File: config.mk
export PLATFORM = asap7
export DESIGN_NAME = muxn_pipe_flat
export DESIGN_NICKNAME = d
export VERILOG_FILES = /design/src/rtl/muxn_pipe_if.sv /design/src/rtl/muxn_pipe.sv /design/src/flat_wrapper.sv
export SDC_FILE = /design/constraint.sdc
export NUM_CORES = 1
export LEC_CHECK = 0
export BUFFER_PORTS_ARGS = -buffer_cell BUFx2_ASAP7_75t_R
export CAP_MARGIN = 40
export CORE_MARGIN = 0.5
export CORE_UTILIZATION = 48
export CORNER = BC
export CTS_CLUSTER_SIZE = 20
export DETAILED_ROUTE_END_ITERATION = 8
export PLACE_DENSITY = 0.79
export SETUP_SLACK_MARGIN = 50.0
export SKIP_CTS_REPAIR_TIMING = 1
export SYNTH_ARGS = -nofsm -noshare
export SYNTH_HDL_FRONTEND = slang
export SYNTH_SLANG_ARGS = --single-unit
File: constraint.sdc
# times in ps, capacitances in fF
create_clock -name clk -period 310 [get_ports clk]
set_input_delay 77.5 -clock clk [delete_from_list [all_inputs] [get_ports clk]]
set_output_delay 77.5 -clock clk [all_outputs]
set_load 2 [all_outputs]
File: src/rtl/muxn_pipe_if.sv
// muxn_pipe_if: channel and output handshake bundle for muxn_pipe.
// Revision: 1.0
`default_nettype none

interface muxn_pipe_if #(
  parameter int N = 4,
  parameter int W = 8
);
  localparam int SELW = $clog2(N);

  logic [N*W-1:0]  d;
  logic [N-1:0]    in_valid;
  logic [N-1:0]    in_ready;
  logic [SELW-1:0] sel;
  logic            mode;
  logic            sel_err;
  logic [W-1:0]    out_data;
  logic [SELW-1:0] out_sel;
  logic            out_valid;
  logic            out_ready;

  modport master (
    output d, in_valid, sel, mode, out_ready,
    input  in_ready, sel_err, out_data, out_sel, out_valid
  );

  modport slave (
    input  d, in_valid, sel, mode, out_ready,
    output in_ready, sel_err, out_data, out_sel, out_valid
  );
endinterface

`default_nettype wire

File: src/rtl/muxn_pipe.sv
// muxn_pipe: N-channel registered mux, direct or round-robin select, valid/ready.
// Revision: 1.0
`default_nettype none

module muxn_pipe #(
  parameter int N = 4,
  parameter int W = 8
) (
  input  logic          clk,
  input  logic          rst,
  muxn_pipe_if.slave    bus
);
  localparam int SELW = $clog2(N);

  logic [W-1:0]    out_data_q, out_data_d;
  logic [SELW-1:0] out_sel_q,  out_sel_d;
  logic            out_valid_q, out_valid_d;
  logic [SELW-1:0] ptr_q, ptr_d;

  logic            ld;
  logic            sel_ok;
  logic [SELW-1:0] cand;
  logic            cand_ok;
  logic [N-1:0]    in_ready_w;
  logic            xfer;
  logic [W-1:0]    data_sel;

  assign ld     = ~out_valid_q | bus.out_ready;
  assign sel_ok = ({1'b0, bus.sel} < (SELW+1)'(N));

  // Round-robin scan starts at ptr and wraps modulo N, so non-power-of-two N works.
  always_comb begin
    logic found;
    int   idx;
    cand    = '0;
    cand_ok = 1'b0;
    found   = 1'b0;
    idx     = 0;
    if (!bus.mode) begin
      cand    = bus.sel;
      cand_ok = sel_ok;
    end else begin
      for (int k = 0; k < N; k++) begin
        idx = int'(ptr_q) + k;
        if (idx >= N) idx = idx - N;
        if (!found && bus.in_valid[SELW'(idx)]) begin
          found = 1'b1;
          cand  = SELW'(idx);
        end
      end
      cand_ok = found;
    end
  end

  always_comb begin
    in_ready_w = '0;
    data_sel   = '0;
    for (int i = 0; i < N; i++) begin
      in_ready_w[i] = ~rst & ld & cand_ok & (cand == SELW'(i));
      if (cand == SELW'(i)) data_sel = bus.d[i*W +: W];
    end
  end

  assign xfer = |(in_ready_w & bus.in_valid);

  always_comb begin
    out_data_d  = out_data_q;
    out_sel_d   = out_sel_q;
    out_valid_d = out_valid_q;
    ptr_d       = ptr_q;
    if (ld) out_valid_d = xfer;
    if (xfer) begin
      out_data_d = data_sel;
      out_sel_d  = cand;
      if (bus.mode) ptr_d = (cand == SELW'(N-1)) ? '0 : cand + SELW'(1);
    end
  end

  always_ff @(posedge clk) begin
    if (rst) begin
      out_data_q  <= '0;
      out_sel_q   <= '0;
      out_valid_q <= 1'b0;
      ptr_q       <= '0;
    end else begin
      out_data_q  <= out_data_d;
      out_sel_q   <= out_sel_d;
      out_valid_q <= out_valid_d;
      ptr_q       <= ptr_d;
    end
  end

  assign bus.in_ready  = in_ready_w;
  assign bus.sel_err   = ~bus.mode & ~sel_ok;
  assign bus.out_data  = out_data_q;
  assign bus.out_sel   = out_sel_q;
  assign bus.out_valid = out_valid_q;
endmodule

`default_nettype wire

File: src/flat_wrapper.sv
// flat-port wrapper written by rule: the top's interface ports become plain ports
module muxn_pipe_flat 
#(
  parameter int N = 4,
  parameter int W = 8
)
  (clk, rst, bus_d, bus_in_valid, bus_sel, bus_mode, bus_out_ready, bus_in_ready, bus_sel_err, bus_out_data, bus_out_sel, bus_out_valid);
  muxn_pipe_if #(.N(N), .W(W)) bus_i ();
  input  logic clk;
  input  logic rst;
  input wire logic [$bits(bus_i.d)-1:0] bus_d;
  input wire logic [$bits(bus_i.in_valid)-1:0] bus_in_valid;
  input wire logic [$bits(bus_i.sel)-1:0] bus_sel;
  input wire logic [$bits(bus_i.mode)-1:0] bus_mode;
  input wire logic [$bits(bus_i.out_ready)-1:0] bus_out_ready;
  output wire logic [$bits(bus_i.in_ready)-1:0] bus_in_ready;
  output wire logic [$bits(bus_i.sel_err)-1:0] bus_sel_err;
  output wire logic [$bits(bus_i.out_data)-1:0] bus_out_data;
  output wire logic [$bits(bus_i.out_sel)-1:0] bus_out_sel;
  output wire logic [$bits(bus_i.out_valid)-1:0] bus_out_valid;
  assign bus_i.d = bus_d;
  assign bus_i.in_valid = bus_in_valid;
  assign bus_i.sel = bus_sel;
  assign bus_i.mode = bus_mode;
  assign bus_i.out_ready = bus_out_ready;
  assign bus_in_ready = bus_i.in_ready;
  assign bus_sel_err = bus_i.sel_err;
  assign bus_out_data = bus_i.out_data;
  assign bus_out_sel = bus_i.out_sel;
  assign bus_out_valid = bus_i.out_valid;
  muxn_pipe #(.N(N), .W(W)) u_core (.clk(clk), .rst(rst), .bus(bus_i));
endmodule
# After elaboration in Yosys (flattened, before gate mapping)
# Cells that the tools add are included.
# Widths: inputs -> output; s select.
[word_totals]
regBits = 13
latch_bits = 0
ram_bits = 0
rom_bits = 0
input_bits = 42
word_cells = 80
n_memories = 0
[classes]
n_addsub = 8
mul = 0
n_div = 0
n_lt_le_gt_ge = 8
n_eq_ne = 3
shift = 0
muxes = 38
n_bitwise = 10
reduce_logical = 9
[ops]
columns = ["operator", "n"]
rows = [
  ["$mux 8", 4],
  ["$mux 2", 14],
  ["$lt 2x4->1 const B", 4],
  ["$mux 1", 16],
  ["$ge 3x3->1 const B", 3],
  ["$bmux 1 s2", 4],
  ["$sub 2x1->2 const B", 4],
  ["$add 2x2->3 const B", 2],
  ["$and 1x1->1", 6],
  ["$and 4x4->4", 1],
  ["$eq 2x2->1 const B", 2],
  ["$reduce_or 4->1", 1],
  ["$add 2x1->3 const B", 1],
  ["$ge 2x3->1 const B", 1],
  ["$logic_and 1x1->1", 3],
  ["$logic_not 1->1", 3],
  ["$add 2x1->2 const B", 1],
  ["$eq 2x1->1 const B", 1],
  ["$logic_not 2->1", 1],
  ["$not 1->1", 2],
  ["$reduce_and 2->1", 1],
  ["$or 1x1->1", 1],
]

# Logic depth before layout (Yosys ltp)
# Gate-level depths: netlist of run 1.
[depth]
ltp_word = 25
depth_mapped = 11
mapped_depth_nobuf = 7

# Worst setup path after synthesis of run 1
# OpenSTA, ideal clock, no wires.
[synth_path]
path_type = "input to output"
from = "in bus_in_valid[3]"
to = "out bus_in_ready[0]"
t_arrival_ps = 254.0
required_ps = 232.5
path_slack_ps = -21.5
stages = 9
path_buffers = 3
path_cell_list = "BUFx6f OR2x4 OA21x2 OA33x2 OA211x2 OR2x2 BUFx3 BUFx2 AND3x1"
[synth_between]
elab_chain_cells = 19
word_cells_on_any_way = 34
[synth_rtl]
columns = ["element", "line_no", "source"]
rows = [
  ["start: declaration", "flat_wrapper.sv:12", "input wire logic [$bits(bus_i.in_valid)-1:0] bus_in_valid;"],
  ["$bmux 1 s2", "muxn_pipe.sv:46", "if (!found && bus.in_valid[SELW'(idx)]) begin"],
  ["$mux 1 (not written as such) (2 in a row)", "muxn_pipe.sv:46", ""],
  ["$mux 1", "muxn_pipe.sv:46", ""],
  ["$mux 1", "muxn_pipe.sv:39", "if (!bus.mode) begin"],
  ["$logic_not 1->1", "muxn_pipe.sv:46", ""],
  ["$logic_and 1x1->1", "muxn_pipe.sv:46", ""],
  ["$mux 1", "muxn_pipe.sv:46", ""],
  ["$mux 1", "muxn_pipe.sv:39", ""],
  ["(+2 left out)", "n/a", ""],
  ["$mux 1", "muxn_pipe.sv:46", ""],
  ["$mux 1", "muxn_pipe.sv:39", ""],
  ["$logic_not 1->1", "muxn_pipe.sv:46", ""],
  ["$logic_and 1x1->1", "muxn_pipe.sv:46", ""],
  ["$mux 1 / $mux 2 (equally long branches)", "muxn_pipe.sv:46", ""],
  ["$mux 1 / $mux 2 (equally long branches)", "muxn_pipe.sv:39", ""],
  ["$and 1x1->1 / $logic_not 2->1 (equally long branches)", "muxn_pipe.sv:59", "in_ready_w[i] = ~rst & ld & cand_ok & (cand == SELW'(i));"],
  ["$and 1x1->1 *", "muxn_pipe.sv:59", ""],
  ["end: declaration", "flat_wrapper.sv:16", "output wire logic [$bits(bus_i.in_ready)-1:0] bus_in_ready;"],
]
# Every way passes the cells marked *; elsewhere a longest branch is shown, timed or not. The select of a mux whose other input is x is not followed.

# Worst setup path in the final report of run 1
[layout_path]
from = "in bus_in_valid[3]"
to = "out bus_in_ready[2]"
[layout_between]
elab_chain_cells = 19
word_cells_on_any_way = 34
[layout_rtl]
columns = ["element", "line_no"]
rows = [
  ["$bmux 1 s2", "muxn_pipe.sv:46"],
  ["$mux 1 (not written as such) (2 in a row)", "muxn_pipe.sv:46"],
  ["$mux 1", "muxn_pipe.sv:46"],
  ["$mux 1", "muxn_pipe.sv:39"],
  ["$logic_not 1->1", "muxn_pipe.sv:46"],
  ["$logic_and 1x1->1", "muxn_pipe.sv:46"],
  ["$mux 1", "muxn_pipe.sv:46"],
  ["$mux 1", "muxn_pipe.sv:39"],
  ["(+2 left out)", "n/a"],
  ["$mux 1", "muxn_pipe.sv:46"],
  ["$mux 1", "muxn_pipe.sv:39"],
  ["$logic_not 1->1", "muxn_pipe.sv:46"],
  ["$logic_and 1x1->1", "muxn_pipe.sv:46"],
  ["$mux 2 / $mux 1 (equally long branches)", "muxn_pipe.sv:46"],
  ["$mux 2 / $mux 1 (equally long branches)", "muxn_pipe.sv:39"],
  ["$eq 2x2->1 / $and 1x1->1 (equally long branches)", "muxn_pipe.sv:59"],
  ["$and 1x1->1 *", "muxn_pipe.sv:59"],
]
# Marks and branches as above.

==> impl_results.md, run 1 <==
* PD cells at 10400 mW/mm2
* Worst ir drop on vdd at about 2.2 mV
* Seq cells post-synth at 13
* Final Cycle Share at 97.2%
* Die Area at 65.7 um2
* Hold Path Depth at 1
* Hold path start: u_core.bus.out_sel[0]$_SDFFE_PP0P_
* TritonCTS clock tree: done
* Reg2Reg Depth at 8
* Post-DP Area at 28.8 um2
* Starting Density at approximately 49%
* Simple-Gate Fraction of Synth Area at between 20% and 30%
* Post-route ant nets at 0
* Worst-path maximum fanout at 6
* Syn_area_per_cell at 0.113 um2
* Adder-cell area share of the yosys netlist at 0%
* Internal at 196 uW
* HP Class: flop to flop
* Hold path endpoint: u_core.bus.out_sel[0]$_SDFFE_PP0P_
* DPL Wire Length at 393 um
* Post-synth ARST share at 0%
* Hold WS at 42.7 ps
* # DRC at 0
* First-pass GRT wire length at 827 um
* Net Sw Power at 119 uW
* Critical setup path kind: primary input to primary output
* Sw frac at 37.9%
* Synth top area share at around 16%
* Register area at 3.82 um2
* Routed WL at between 500 and 600 um
* Post-synthesis xor/xnor area fraction at 0.662%
* Fillers at 289
* Most frequent cells in the layout: BUFx2 (58), INVx1 (45), OA211x2 (23)
* RePlAce Congestion at 0.560
* Global-route usage over all layers at 9.44%
* Final Max Slew Viols at 0
* Critical path required time at ~230 ps
* Worst Clk Skew at 1.48 ps
* H-tree levels at 1
* N_diodes at 0
* Clock transition at the registers of the reported paths at 17 ps
* Slew margin rel. at a little over four fifths
* Finish-stage setup viols at 0
* Core ar. at 49.3 um2
* Port Buffers at 56
* Period minus WS final at 301 ps
* Area contributors post-synth: DFFHQNx1 (16%), OA211x2 (11%), AO31x2 (8.7%)
* Pin count of the biggest net entering global routing at 17
* DRT Pass-1 Iters at 4
* Reg power frac at 27.5%
* Chip width at 8.11 um
* Most common flop cell mapped by yosys: DFFHQNx1
* Reg2reg start: u_core.ptr_q[1]$_SDFFE_PP0P_
* Crit. End Element: primary output
* Vias per cell at 6.53
* I/O pin total at slightly below 60
* Std cell rows at 26
* Largest family of logic cells by synthesized area: compound AO/OA/AOI/OAI gates
* Max Cap Viol at 0
* Sequential area share after synthesis at 15.6%
* RSZ-0062 raised after global routing: yes
* Die height at 8.11 um
* Final Instance Area at 30.2 um2
* Clk buf depth at 2
* Cells after Synth at 214
* Leak at 0.0185 uW
* GR Overflow Total at 0
* Fraction of layout cells with a size suffix above 1 at between 50% and 60%
* Setup crit start kind: primary input
* DRT iter0 DRCs at 55
* Synth unique cells at 37
* Area Growth Syn to Fin at 24.7%
* Combinational Power Share at 60.7%
* WL/cell at 1.60 um
* Final #Nets at 317
* Via count at 2130
* Arrival time worst endpoint at roughly 220 ps
* Syn Nets at 256
* R2R setup slack at 49 ps
* Synth Cell Area at 24.2 um2
* Synth warnings at 1
* CTS sink count at 13
* Cts bufs inserted at 3
* Final hold vios at 0
* Worst-Skew Late Latency at 30 ps
* Status: completed
* Clock share of power at 11.8%
* Compound-Gate Fraction of Synth Area at between 30% and 40%
* Dominant cell type by area after synthesis: DFFHQNx1
* R2r endpoint: u_core.bus.out_data[4]$_SDFFE_PP0P_
* Vias in the first global route at 1913
* Multi-input logic area at 15.7 um2
* Worst Tran Pin Value at ~49 ps
* Root Buffer: BUFx2
* Fmax at 3320 MHz
* Commonest non-fill, non-tap cell in the layout: BUFx2
## flip-flops by register name, indices dropped and copies added, names as in the netlist
signal	count
u_core.bus.out_data	8
u_core.bus.out_sel	2
u_core.ptr_q	2
u_core.bus.out_valid	1
## cells in the mapped netlist (2+ instances only)
| cell | n |
|---|---|
| AND3x1 | 12 |
| AND4x2 | 2 |
| AO211x2 | 2 |
| AO21x1 | 4 |
| AO31x2 | 9 |
| AOI211x1 | 5 |
| AOI21x1 | 11 |
| BUFx2 | 6 |
| BUFx3 | 4 |
| BUFx4f | 2 |
| BUFx6f | 12 |
| DFFHQNx1 | 13 |
| INVx1 | 46 |
| INVx2 | 4 |
| NAND2x1 | 3 |
| NOR2x1 | 3 |
| OA211x2 | 23 |
| OA21x2 | 6 |
| OR2x2 | 3 |
| OR2x4 | 2 |
| OR3x1 | 2 |
| OR3x2 | 2 |
| OR4x1 | 17 |
| OR5x1 | 8 |
## per-layer routing
layer	part of all wire, %	routed length [um]	vias up	global-route usage, %
M2	38	197	1084	22.6
M6	0	0	0	0
M1	-	-	872	-
M7	0	0	-	0
M5	2.9	15	0	1.84
M4	11	58	25	3.01
M3	48	250	149	18.3
## stage by stage
step / setup WS (ps) / util (%) / TNS, ps / instances / total power, uW
after detailed placement: -0.581 / 58.5 / -0.581 / 314 / 266
after global placement: -0.358 / 58.5 / -0.358 / 314 / 265
after global routing: 4.58 / 61.3 / 0 / 326 / 325
final: 8.75 / 61.3 / 0 / 326 / 315
after CTS: -9.96 / 59.1 / -27.3 / 318 / 302
after floorplan: 0.928 / - / 0 / 214 / 247
## final cells by class
class / instances / share of cell area [%]
tie: 1 / 0.145
inverter: 51 / 7.86
clock buffer: 4 / 0.965
tap: 52 / 5.02
multi-input combinational: 125 / 52.0
sequential: 13 / 12.6
timing repair buffer: 80 / 21.4
## critical path: stages
cell and delay [ps]:
BUFx3 13, BUFx3 17, AO21x1 17, AO21x1 14
OA21x2 24, OR3x2 29, AND3x1 14, BUFx2 15
## worst max path at each step
| stage | start | to | cells after the start |
|---|---|---|---|
| 2_1_floorplan | bus_in_valid[3] | bus_in_ready[0] | 9 |
| 3_3_place_gp | bus_in_valid[3] | bus_in_ready[0] | 8 |
| 3_5_place_dp | bus_in_valid[3] | bus_in_ready[0] | 8 |
| 4_1_cts | u_core.ptr_q[1]$_SDFFE_PP0P_ | bus_in_ready[0] | 7 |
| 5_1_grt | u_core.ptr_q[0]$_SDFFE_PP0P_ | bus_in_ready[3] | 7 |
| 6_report | bus_in_valid[3] | bus_in_ready[2] | 8 |
## power by group through the flow
stage	Clock (uW)	Sequential (uW)	Combinational, uW
floorplan	0	86.2	161
global placement	0	89.1	176
detailed placement	0	89.4	177
CTS	37.9	87.0	177
global route	39.8	87.5	198
finish	37.2	86.8	191
## kinds of logic after synthesis
kind of cell | Yosys count
AOI/OAI and AO/OA | 63
other | 1
xor gates and xnor gates | 1
and+or+nand+nor | 61
buffers and inverters | 75
DFF | 13
Note: power is estimated with default switching activity, not from simulation.
==> run 2, diff against run 1 <==
==> constraint.sdc (replaced) <==
# times in ps, capacitances in fF
create_clock -name clk -period 310 [get_ports clk]
set_input_delay 0 -clock clk [delete_from_list [all_inputs] [get_ports clk]]
set_output_delay 0 -clock clk [all_outputs]
set_load 2 [all_outputs]
==> run 2 against run 1 <==
Sequential share of layout area is 0.15 points lower. Sequential cell count stayed put. Register-to-register slack better by 6 ps. Worst setup slack better by 47 ps. Cell area is 0.82% higher. Count of clock-buffer cells in the layout stayed put. Cell count is 1.5% higher. Critical path depth stayed put. Critical path type is now flop to flop. Critical endpoint is now u_core.bus.out_data[7]$_SDFFE_PP0P_. Largest power group unchanged. Highest routed layer unchanged.
==> impl_results.md, run 2 (synthesis gave the netlist of run 1 again) <==
* Final Cycle Share at 82.2%
* Port Buffers at 56
* Worst-Skew Late Latency at 31 ps
* CP endpoint: u_core.bus.out_data[7]$_SDFFE_PP0P_
* M2 WL at 212 um
* Global-route usage over all layers at 9.65%
* # DRC at 0
* Hold Path Depth at 3
* Arrival time worst endpoint at between 200 and 300 ps
* Fillers at 276
* Clock transition at the registers of the reported paths at a little under 20 ps
* Critical path required time at 330 ps
* Final #Nets at between 300 and 400
* TritonCTS clock tree: done
* Pin count of the biggest net entering global routing at 21
* Crit. End Element: flop
* H-tree levels at 1
* Reg2reg start: u_core.ptr_q[0]$_SDFFE_PP0P_
* DR WL M3 at 302 um
* Chip width at 8.11 um
* N_diodes at 0
* CP Launch Point: u_core.ptr_q[0]$_SDFFE_PP0P_
* Worst ir drop on vdd at 2.29 mV
* Routed WL at 588 um
* Clk buf depth at 2
* DPL Wire Length at between 300 and 400 um
* Period minus WS final at between 200 and 300 ps
* R2R setup slack at roughly 55 ps
* Final hold vios at 0
* M4 WL post-DR at roughly 54 um
* Final Instance Area at 30.5 um2
* Status: completed
* R2r endpoint: u_core.bus.out_data[7]$_SDFFE_PP0P_
* Final Core Density at 61.8%
* Fraction of layout cells with a size suffix above 1 at 54.5%
* Max reg flops at 8
* Top Metal Used: M5
* WL/cell at 1.78 um
* Total power at 313 uW
* CTS sink count at 13
* Final TNS setup at 0 ps
* DRT Pass-1 Iters at 2
* Via count at 2217
* Max Cap Viol at 0
* I/O pin total at 58
* Starting Density at 49.2%
* Area Growth Syn to Fin at 25.8%
* Die height at 8.11 um
* DRT iter0 DRCs at 47
* Final Max Slew Viols at 0
* Worst-path maximum fanout at 8
* Post-DP Area at 27.2 um2
* Root Buffer: BUFx2
* Setup crit start kind: flop
* RePlAce Congestion at 0.538
* RSZ-0062 raised after global routing: no
* Fmax at a little under 4000 MHz
* Post-route ant nets at 0
* Leak at 0.0186 uW
* First-pass GRT wire length at 817 um
* Worst Clk Skew at about 1.2 ps
* Slew margin rel. at 81.2%
* Worst Tran Pin Value at 60.1 ps
* GR Overflow Total at 0
* Critical setup path kind: flop to flop
* Reg2Reg Depth at 8
* HP Class: primary input to flop
* PD cells at 10300 mW/mm2
* Most frequent cells in the layout: BUFx2 (65), INVx1 (46), OA211x2 (23)
* Commonest non-fill, non-tap cell in the layout: BUFx2
* Vias per cell at 6.70
* Vias in the first global route at 1899
* Std cell rows at 26
* Cts bufs inserted at 3
* Core ar. at 49.3 um2
* Die Area at 65.7 um2
* Finish-stage setup viols at 0
## run 2: layout make-up
class                      instances  area, um2  share of cell area [%]
multi-input combinational        128       16.0                    52.6
timing repair buffer              82       6.46                    21.2
sequential                        13       3.81                    12.5
inverter                          51       2.32                    7.61
tap                               52       1.52                    4.98
clock buffer                       4      0.292                   0.957
tie                                1     0.0437                   0.144
## run 2: worst min path at each step
stage | endpoint | from | slack [ps]
after floorplan | u_core.bus.out_valid$_SDFFE_PP0P_ | bus_out_ready | 10
after global placement | u_core.bus.out_valid$_SDFFE_PP0P_ | bus_out_ready | 21
after detailed placement | u_core.bus.out_valid$_SDFFE_PP0P_ | bus_out_ready | 21
after CTS | u_core.bus.out_valid$_SDFFE_PP0P_ | bus_out_ready | -15
after global routing | u_core.bus.out_data[1]$_SDFFE_PP0P_ | rst | 3
final | u_core.bus.out_data[0]$_SDFFE_PP0P_ | rst | 2
## run 2: worst max-delay path, cell delays in order, from the launching register on
cell and delay, ps:
DFFHQNx2 58, AO21x1 22, AO21x1 18, OA21x2 27, BUFx3 20, OR4x1 25, OA211x2 26, OR5x1 35
AOI21x1 10
## run 2: routing by layer
layer	vias up	global-route usage, %
M1	887	-
M2	1133	21.2
M3	170	20.1
M4	27	2.51
M5	0	2.76
M6	0	0
M7	-	0
## run 2: metrics by stage
stage	setup WS (ps)	hold slack [ps]	instances
global placement	20.0	21.4	300
finish	55.3	2.30	331
floorplan	68.8	9.58	214
detailed placement	16.9	21.2	300
CTS	13.2	-14.8	304
global route	50.0	3.21	331
## run 2: power breakdown
part	switching, uW	internal, uW
combinational	92.6	94.2
sequential	7.89	78.3
clock	22.8	17.2
total	123	190
==> run 3, diff against run 2 <==
clock period = 220 ps   (was 310 ps; I/O delays follow)
==> run 3 against run 2 <==
The run now ends with hold timing, setup timing unresolved. Worst setup slack lost 82 ps. Global-route usage grew 0.12 points. First-iteration DRC count shrank 23%. Cell area grew 4.7%. Total power grew 51%. Cell count grew 3.6%. Critical path depth grew 3. Worst hold slack lost 3.0 ps. Die area is the same. Register-to-register slack lost 82 ps.
==> impl_results.md, run 3 (synthesis gave the netlist of run 1 again) <==
* Status: finished, violations left
* Finish-stage setup viols at 17
* Commonest non-fill, non-tap cell in the layout: BUFx2
* GR Overflow Total at 0
* Std cell rows at 26
* Clock transition at the registers of the reported paths at 18 ps
* Leak at 0.0202 uW
* Post-DP Area at 29.4 um2
* Routed WL at 547 um
* DPL Wire Length at between 400 and 500 um
* Root Buffer: BUFx2
* Non-filler instance count after layout at 343
* Most frequent cells in the layout: BUFx2 (62), INVx1 (46), BUFx3 (26)
* Fmax at 4050 MHz
* Cell depth of the worst setup path at 11
* N_diodes at 0
* Final hold vios at 2
* Failing checks: hold timing, setup timing
* RePlAce Congestion at 0.556
* First-pass GRT wire length at 856 um
* Max Cap Viol at 0
* Reg2Reg Depth at 11
* Worst-path maximum fanout at 8
* Final #Nets at 334
* CTS sink count at 13
* Via count at between 2000 and 2500
* M2 WL at 189 um
* Clock share of power at between 10% and 20%
* Final Max Slew Viols at 0
* Arrival time worst endpoint at 268 ps
* Reg power frac at between 20% and 30%
* Max reg flops at 8
* Hold WS at -0.715 ps
* Hold Path Depth at 3
* Port Buffers at 56
* Post-placement cell count at 317
* Clk buf depth at 2
* Area Growth Syn to Fin at 31.6%
* Worst ir drop on vdd at about 3 mV
* Internal at 296 uW
* DRT Pass-1 Iters at 4
* Setup crit start kind: flop
* Crit-path most repeated cell: BUFx3
* Final Instance Area at approximately 32 um2
* Pin count of the biggest net entering global routing at 20
* I/O pin total at 58
* Core ar. at 49.3 um2
* Final worst slack at -26.9 ps
* M4 WL post-DR at 58 um
* Sw frac at 37.3%
* Buf/Inv on CP at 4
* Critical path required time at 241 ps
* Worst-Skew Late Latency at 31 ps
* Final Cycle Share at 112%
* # DRC at 0
* HP Class: primary input to flop
* Net Sw Power at ~180 uW
* Critical Path Max Stage Delay at roughly 43 ps
* H-tree levels at 1
* Worst Tran Pin Value at 64.7 ps
* PD cells at about 15000 mW/mm2
* Cts bufs inserted at 3
* CP max-delay cell: DFFHQNx1
* Die height at 8.11 um
* Post-Place Worst Slack at -14.9 ps
* Worst Clk Skew at about 1.7 ps
* Slew margin rel. at around four fifths
* Chip width at just over 8 um
* Vias per cell at between 6 and 7
* Crit. End Element: flop
* Final TNS setup at -359 ps
* Cell family with most CP delay: compound AO/OA/AOI/OAI gates
* Combinational Power Share at 63.1%
* Global-route usage over all layers at roughly 10%
* TritonCTS clock tree: done
* DR WL M3 at 286 um
* Fraction of layout cells with a size suffix above 1 at 57.0%
* Period minus WS final at between 200 and 250 ps
* WL/cell at 1.59 um
* Starting Density at 49.2%
* Post-route ant nets at 0
* DRT iter0 DRCs at 36
* Cell chain of the critical path: BUFx6f, OR2x4, OA21x2, OA33x2, OA211x2, OR2x2, BUFx2, BUFx3, BUFx3, AO31x2, AOI21x1
* RSZ-0062 raised after global routing: yes
* Die Area at around 66 um2
* Critical setup path kind: flop to flop
* Vias in the first global route at around 2000
* Fillers at 277
[run 3: cell count changes in the layout (fill, tap and decap cells not counted), moves of 2 or more]
cell	previous run	this run
NOR3x2	2	0
BUFx2	65	62
BUFx6f	3	13
BUFx3	18	26
[run 3: power by group through the flow]
stage | Clock (uW) | Sequential, uW | Combinational, uW
after global routing | 57.2 | 120 | 308
after floorplan | 0 | 121 | 223
final | 54.9 | 119 | 297
after detailed placement | 0 | 122 | 264
after CTS | 55.0 | 119 | 265
after global placement | 0 | 122 | 262
[run 3: metal layers]
layer	vias to the layer above	share of wire (%)	track usage (%)
M2	1112	35	21.1
M4	24	11	2.44
M5	0	2.4	2.30
M3	166	52	21.1
M1	907	-	-
M7	-	0	0
M6	0	0	0
[run 3: path summary, 6_finish.rpt]
| kind | start | end | slack [ps] |
|---|---|---|---|
| worst min-delay path | bus_mode | u_core.ptr_q[1]$_SDFFE_PP0P_ | -0.7 |
| worst max register to register | u_core.ptr_q[1]$_SDFFE_PP0P_ | u_core.bus.out_data[0]$_SDFFE_PP0P_ | -27 |
| worst max-delay path | u_core.ptr_q[1]$_SDFFE_PP0P_ | u_core.bus.out_data[0]$_SDFFE_PP0P_ | -27 |
| worst min register to register | u_core.bus.out_sel[0]$_SDFFE_PP0P_ | u_core.bus.out_sel[0]$_SDFFE_PP0P_ | 41 |
[run 3: cell type report]
class	instances	area [um2]	area share, %
Multi-Input combinational cell	125	15.5	48.7
Timing Repair Buffer	97	8.40	26.3
Sequential cell	13	3.79	11.9
Inverter	51	2.32	7.27
Tap cell	52	1.52	4.75
Clock buffer	4	0.292	0.914
Tie cell	1	0.0437	0.137
[run 3: per-stage QoR]
step,utilization (%),total power [uW]
6_report,64.7,471
5_1_grt,64.7,485
4_1_cts,60.2,439
3_5_place_dp,59.6,386
3_3_place_gp,59.6,385
2_1_floorplan,-,345
[run 3: tightest hold or removal path, stage by stage]
cell and delay, ps:
BUFx2 15, AND3x1 19, AOI211x1 8
